File: src/rtl/big_mux_stream_if.sv
// big_mux_stream_if: lane-side and output-side signals of the stream multiplexer.
//   in/in_valid/in_ack : packed lane data, per-lane request, one-hot acknowledge
//   mode/sel           : 0 = fixed lane sel, 1 = round-robin scan
//   out/out_sel/out_valid/out_ready : registered word, its lane index, handshake
interface big_mux_stream_if #(
   parameter int WIDTH = 4,
   parameter int SELW  = 8
);
   localparam int CH = 1 << SELW;
   logic [CH*WIDTH-1:0] in;
   logic [CH-1:0]       in_valid;
   logic [CH-1:0]       in_ack;
   logic                mode;
   logic [SELW-1:0]     sel;
   logic [WIDTH-1:0]    out;
   logic [SELW-1:0]     out_sel;
   logic                out_valid;
   logic                out_ready;
   modport master (output in, in_valid, mode, sel, out_ready,
                   input  in_ack, out, out_sel, out_valid);
   modport slave  (input  in, in_valid, mode, sel, out_ready,
                   output in_ack, out, out_sel, out_valid);
endinterface

File: src/rtl/big_mux_stream.sv
// big_mux_stream: picks one of 2**SELW lanes (fixed select or round-robin) into a one-word output register.
//   clk   : rising-edge clock
//   reset : asynchronous active-high reset
//   bus   : big_mux_stream_if slave (lane inputs, acknowledge, registered output stream)
module big_mux_stream #(
   parameter int WIDTH = 4,
   parameter int SELW  = 8
) (
   input logic           clk,
   input logic           reset,
   big_mux_stream_if.slave bus
);
   localparam int CH = 1 << SELW;
   logic [SELW-1:0] ptr, rr_off, g;
   logic [CH-1:0]   rot;
   logic            rr_hit, load, grant;
   // Rotating the request vector by ptr turns the wrapped search into a plain lowest-bit search.
   always_comb begin
      rot    = CH'({bus.in_valid, bus.in_valid} >> ptr);
      rr_hit = 1'b0;
      rr_off = '0;
      for (int i = CH - 1; i >= 0; i--) begin
         if (rot[i]) begin
            rr_hit = 1'b1;
            rr_off = SELW'(i);
         end
      end
   end
   assign load       = !bus.out_valid || bus.out_ready;
   assign g          = bus.mode ? ptr + rr_off : bus.sel;
   assign grant      = !reset && load && (bus.mode ? rr_hit : bus.in_valid[bus.sel]);
   assign bus.in_ack = grant ? (CH'(1) << g) : '0;
   always_ff @(posedge clk or posedge reset) begin
      if (reset) begin
         bus.out       <= '0;
         bus.out_sel   <= '0;
         bus.out_valid <= 1'b0;
         ptr           <= '0;
      end else if (load) begin
         bus.out_valid <= grant;
         if (grant) begin
            bus.out     <= bus.in[g*WIDTH +: WIDTH];
            bus.out_sel <= g;
            if (bus.mode) ptr <= g + SELW'(1);
         end
      end
   end
endmodule

File: src/flat_wrapper.sv
// flat-port wrapper written by rule: the top's interface ports become plain ports
module big_mux_stream_flat 
#(
   parameter int WIDTH = 4,
   parameter int SELW  = 8
)
  (clk, reset, bus_in, bus_in_valid, bus_mode, bus_sel, bus_out_ready, bus_in_ack, bus_out, bus_out_sel, bus_out_valid);
  big_mux_stream_if #(.WIDTH(WIDTH), .SELW(SELW)) bus_i ();
  input logic clk;
  input logic reset;
  input wire logic [$bits(bus_i.in)-1:0] bus_in;
  input wire logic [$bits(bus_i.in_valid)-1:0] bus_in_valid;
  input wire logic [$bits(bus_i.mode)-1:0] bus_mode;
  input wire logic [$bits(bus_i.sel)-1:0] bus_sel;
  input wire logic [$bits(bus_i.out_ready)-1:0] bus_out_ready;
  output wire logic [$bits(bus_i.in_ack)-1:0] bus_in_ack;
  output wire logic [$bits(bus_i.out)-1:0] bus_out;
  output wire logic [$bits(bus_i.out_sel)-1:0] bus_out_sel;
  output wire logic [$bits(bus_i.out_valid)-1:0] bus_out_valid;
  assign bus_i.in = bus_in;
  assign bus_i.in_valid = bus_in_valid;
  assign bus_i.mode = bus_mode;
  assign bus_i.sel = bus_sel;
  assign bus_i.out_ready = bus_out_ready;
  assign bus_in_ack = bus_i.in_ack;
  assign bus_out = bus_i.out;
  assign bus_out_sel = bus_i.out_sel;
  assign bus_out_valid = bus_i.out_valid;
  big_mux_stream #(.WIDTH(WIDTH), .SELW(SELW)) u_core (.clk(clk), .reset(reset), .bus(bus_i));
endmodule
File: config.mk
export PLATFORM = asap7
export DESIGN_NAME = big_mux_stream_flat
export DESIGN_NICKNAME = d
export VERILOG_FILES = /design/src/rtl/big_mux_stream_if.sv /design/src/rtl/big_mux_stream.sv /design/src/flat_wrapper.sv
export SDC_FILE = /design/constraint.sdc
export NUM_CORES = 2
export LEC_CHECK = 0
export BUFFER_PORTS_ARGS = -buffer_cell BUFx2_ASAP7_75t_R
export CORE_AREA = 1 1 51.9 52.1
export CORNER = BC
export CTS_CLUSTER_SIZE = 12
export DETAILED_ROUTE_END_ITERATION = 8
export DIE_AREA = 0 0 52.9 53.1
export PLACE_DENSITY = 0.51
export SLEW_MARGIN = 20
export SYNTH_ARGS = -nofsm -noshare
export SYNTH_HDL_FRONTEND = slang
export SYNTH_SLANG_ARGS = --single-unit
File: constraint.sdc
# times in ps, capacitances in fF
create_clock -name clk -period 4300 [get_ports clk]
set_input_delay 215 -clock clk [delete_from_list [all_inputs] [get_ports clk]]
set_output_delay 215 -clock clk [all_outputs]
set_load 0.5 [all_outputs]
==> results.md <==
* Critical Path Sink Type: output port
* Warnings from Yosys at 1
* Maximum root-to-sink buffer count at 2
* Vias in the first global route at 80,400
* Slowest-stage cell, CP: INVx1
* Most common cell after layout, fill and taps aside: BUFx2
* Post-CTS Resized at 0
* # Max-Cap Violations at 0
* Clock sinks at 21
* Diode count at 0
* Setup CP Type: register to output port
* Nets at 10,600
* Final setup viols at 0
* Synth Instances at 8,440
* Drt total wl at 50,900 um
* Area grow syn2layout at 10.5%
* Max_slew headroom at -16.1%
* Setup tns final at 0 ps
* Most numerous cell on the critical path: OA211x2
* Via count at 98,900
* Initial DRC Count at 3,125
* Required @ worst endpoint at 4085 ps
* Primary FF master, synth: DFFASRHQNx1
* Synth top area share at 16.2%
* Post-layout minimum cycle time at 2461 ps
* Max-slew violation count at 58
* Root buffer selected by CTS: BUFx16f
* Hold-critical path depth at 2
* Syn Area/Cell at 0.0948 um2
* IO Pins at 1,561
* Num CTS Buffers at 3
* Area of the multi-input gates at 708 um2
* H-tree Lvls at 1
* Share of layout cells above drive strength 1 at 50.8%
* Clk_skew at 2.09 ps
* Outcome: finished, violations left
* Post-synthesis sequential area ratio at 0.995%
* WL per Instance at 5.17 um
* Commonest non-fill, non-tap cells in the layout: 1,559 x BUFx2, 1,108 x OA211x2, 1,017 x AO21x1
* Chip Width at 52.9 um
* Max Freq at 0.406 GHz
* DIE AREA at 2810 um2
* # rows at 188
* Hold buffer count at cts at 0
* Period Utilization, post-route at 57.2%
* Synth top area cells: OA211x2 16%, AO21x1 11%, AND2x2 10%, OR3x1 10%, AND3x1 8.9%
* Clock Latency Late Sink at 36 ps
* CTS tree: done
* Synth area leader: OA211x2
* Height of the die at 53.1 um
* Placer congestion estimate at 0.788
* Asr flop ratio synth at 100%
* Peak per-stage delay on the critical path at 124 ps
* Worst EP arrival at 2246 ps
* Register area at 7.96 um2
* Antenna-violating nets left at 0
* DRC viols at 0
* Post-synth cell types at 43
* Clock-pin slew on the worst setup and hold paths at 12 ps
* Via density at 10.0
* Largest net degree at the start of global routing at 162
* Post-CTS Setup Inserts at 0
* GRT Total Usage at 20.3%
* Mapped Area at 800 um2
* Core area at 2580 um2
* Synth Register Bits at 21
* Worst Hold Class: register to register
* Final Hold Fails at 0
* Worst Max-Slew Pin Slew at 372 ps
* R2R depth at 77
* Congestion Overflow GR at 0
* Failing checks: max-slew violations
* CP Max Fanout at 161
* Detailed Place HPWL at 42,200 um
* RSZ-0062 raised after global routing: false
* First-pass GRT wire length at 64,900 um
* PortBufs at 1,560
* Fillers at 13,800
* Initial Utilization at 31.0%
* Worst setup SP type: register
* First-pass DRT Iterations at 5
==> path summary, 6_finish.rpt <==
| kind | startpoint | to | slack (ps) |
|---|---|---|---|
| max | u_core.ptr[1] | bus_in_ack[163] | 1839 |
| min reg2reg | u_core.bus.out_sel[5] | u_core.bus.out_sel[5] | 49 |
| min in group asynchronous | reset | u_core.bus.out_valid | 220 |
| max in group asynchronous | reset | u_core.bus.out[3] | 4046 |
| min | u_core.bus.out_sel[5] | u_core.bus.out_sel[5] | 49 |
| max reg2reg | u_core.ptr[1] | u_core.bus.out[1] | 1924 |
==> cell families (layout without fill, tap and decap cells) <==
family	after synthesis	in the layout	synth area share (%)
simple gates	3802	3802	42.1
compound gates	3282	3282	46.1
buf+inv	1318	2132	10.5
flops	21	21	0.995
xor+xnor	13	13	0.261
fa+ha+maj	3	3	0.0583
other cells	1	21	0.00547
==> worst max-delay path, delay by kind of cell (launching register included) <==
kind | cells | cell delay, ps
flip-flops | 1 | 53
AO/OA/AOI/OAI | 53 | 1077
adder cells (fa/ha/maj) | 3 | 63
AND/OR/NAND/NOR | 6 | 196
buffers and inverters | 12 | 500
XOR/XNOR | 1 | 25
==> per-stage QoR <==
step,utilization (%),hold slack [ps],worst slack [ps],cell area (um2),cells
floorplan,-,46.9,2543,801,8460
global placement,34.0,48.3,2043,878,9820
detailed placement,34.1,48.1,2047,879,9824
CTS,34.1,49.4,1997,880,9828
global route,34.2,50.8,1862,884,9840
finish,34.2,49.1,1839,884,9840
==> state kept, by name, indices dropped and copies added, names as in the netlist <==
name,flops
u_core.bus.out_sel,8
u_core.ptr,8
u_core.bus.out,4
u_core.bus.out_valid,1
==> final cells by class <==
type                            count  area share, %
Sequential cell                    21          0.900
Tie cell                           21          0.104
Clock buffer                        3          0.109
Inverter                          442           2.21
Multi-Input combinational cell   7100           80.1
Timing Repair Buffer             1686           14.7
Tap cell                          566           1.87
Clock inverter                      1        0.00989
==> synthesized netlist by cell type, drive strengths merged (2+ instances only) <==
cell type,instances
AND5,10
AOI21,218
OR4,23
MAJ,2
AO21,1020
XNOR2,13
AND4,54
DFFASRHQN,21
AO22,24
OA21,438
BUF,876
OAI22,6
AO33,98
INV,442
AND2,959
AO222,54
AOI22,4
OA22,15
OA31,24
OA211,1108
AND3,812
NAND3,8
NOR2,90
OR3,927
OR5,3
NOR3,26
AO211,41
AOI211,82
AO32,7
OA33,11
OR2,242
AO221,78
NAND2,648
OAI21,51
==> metal layers <==
layer	vias to the layer above	GRT usage (%)	wire length, um
M4	2096	14.2	9900
M1	32900	-	-
M3	11600	36.2	21200
M6	10	0.653	217
M2	52200	38.8	14700
M7	-	0	1
M5	99	11.5	4900
Power is left out: the tool's default activity adds up to more than one toggle a clock period on the data nets, which glitch-free logic cannot reach.
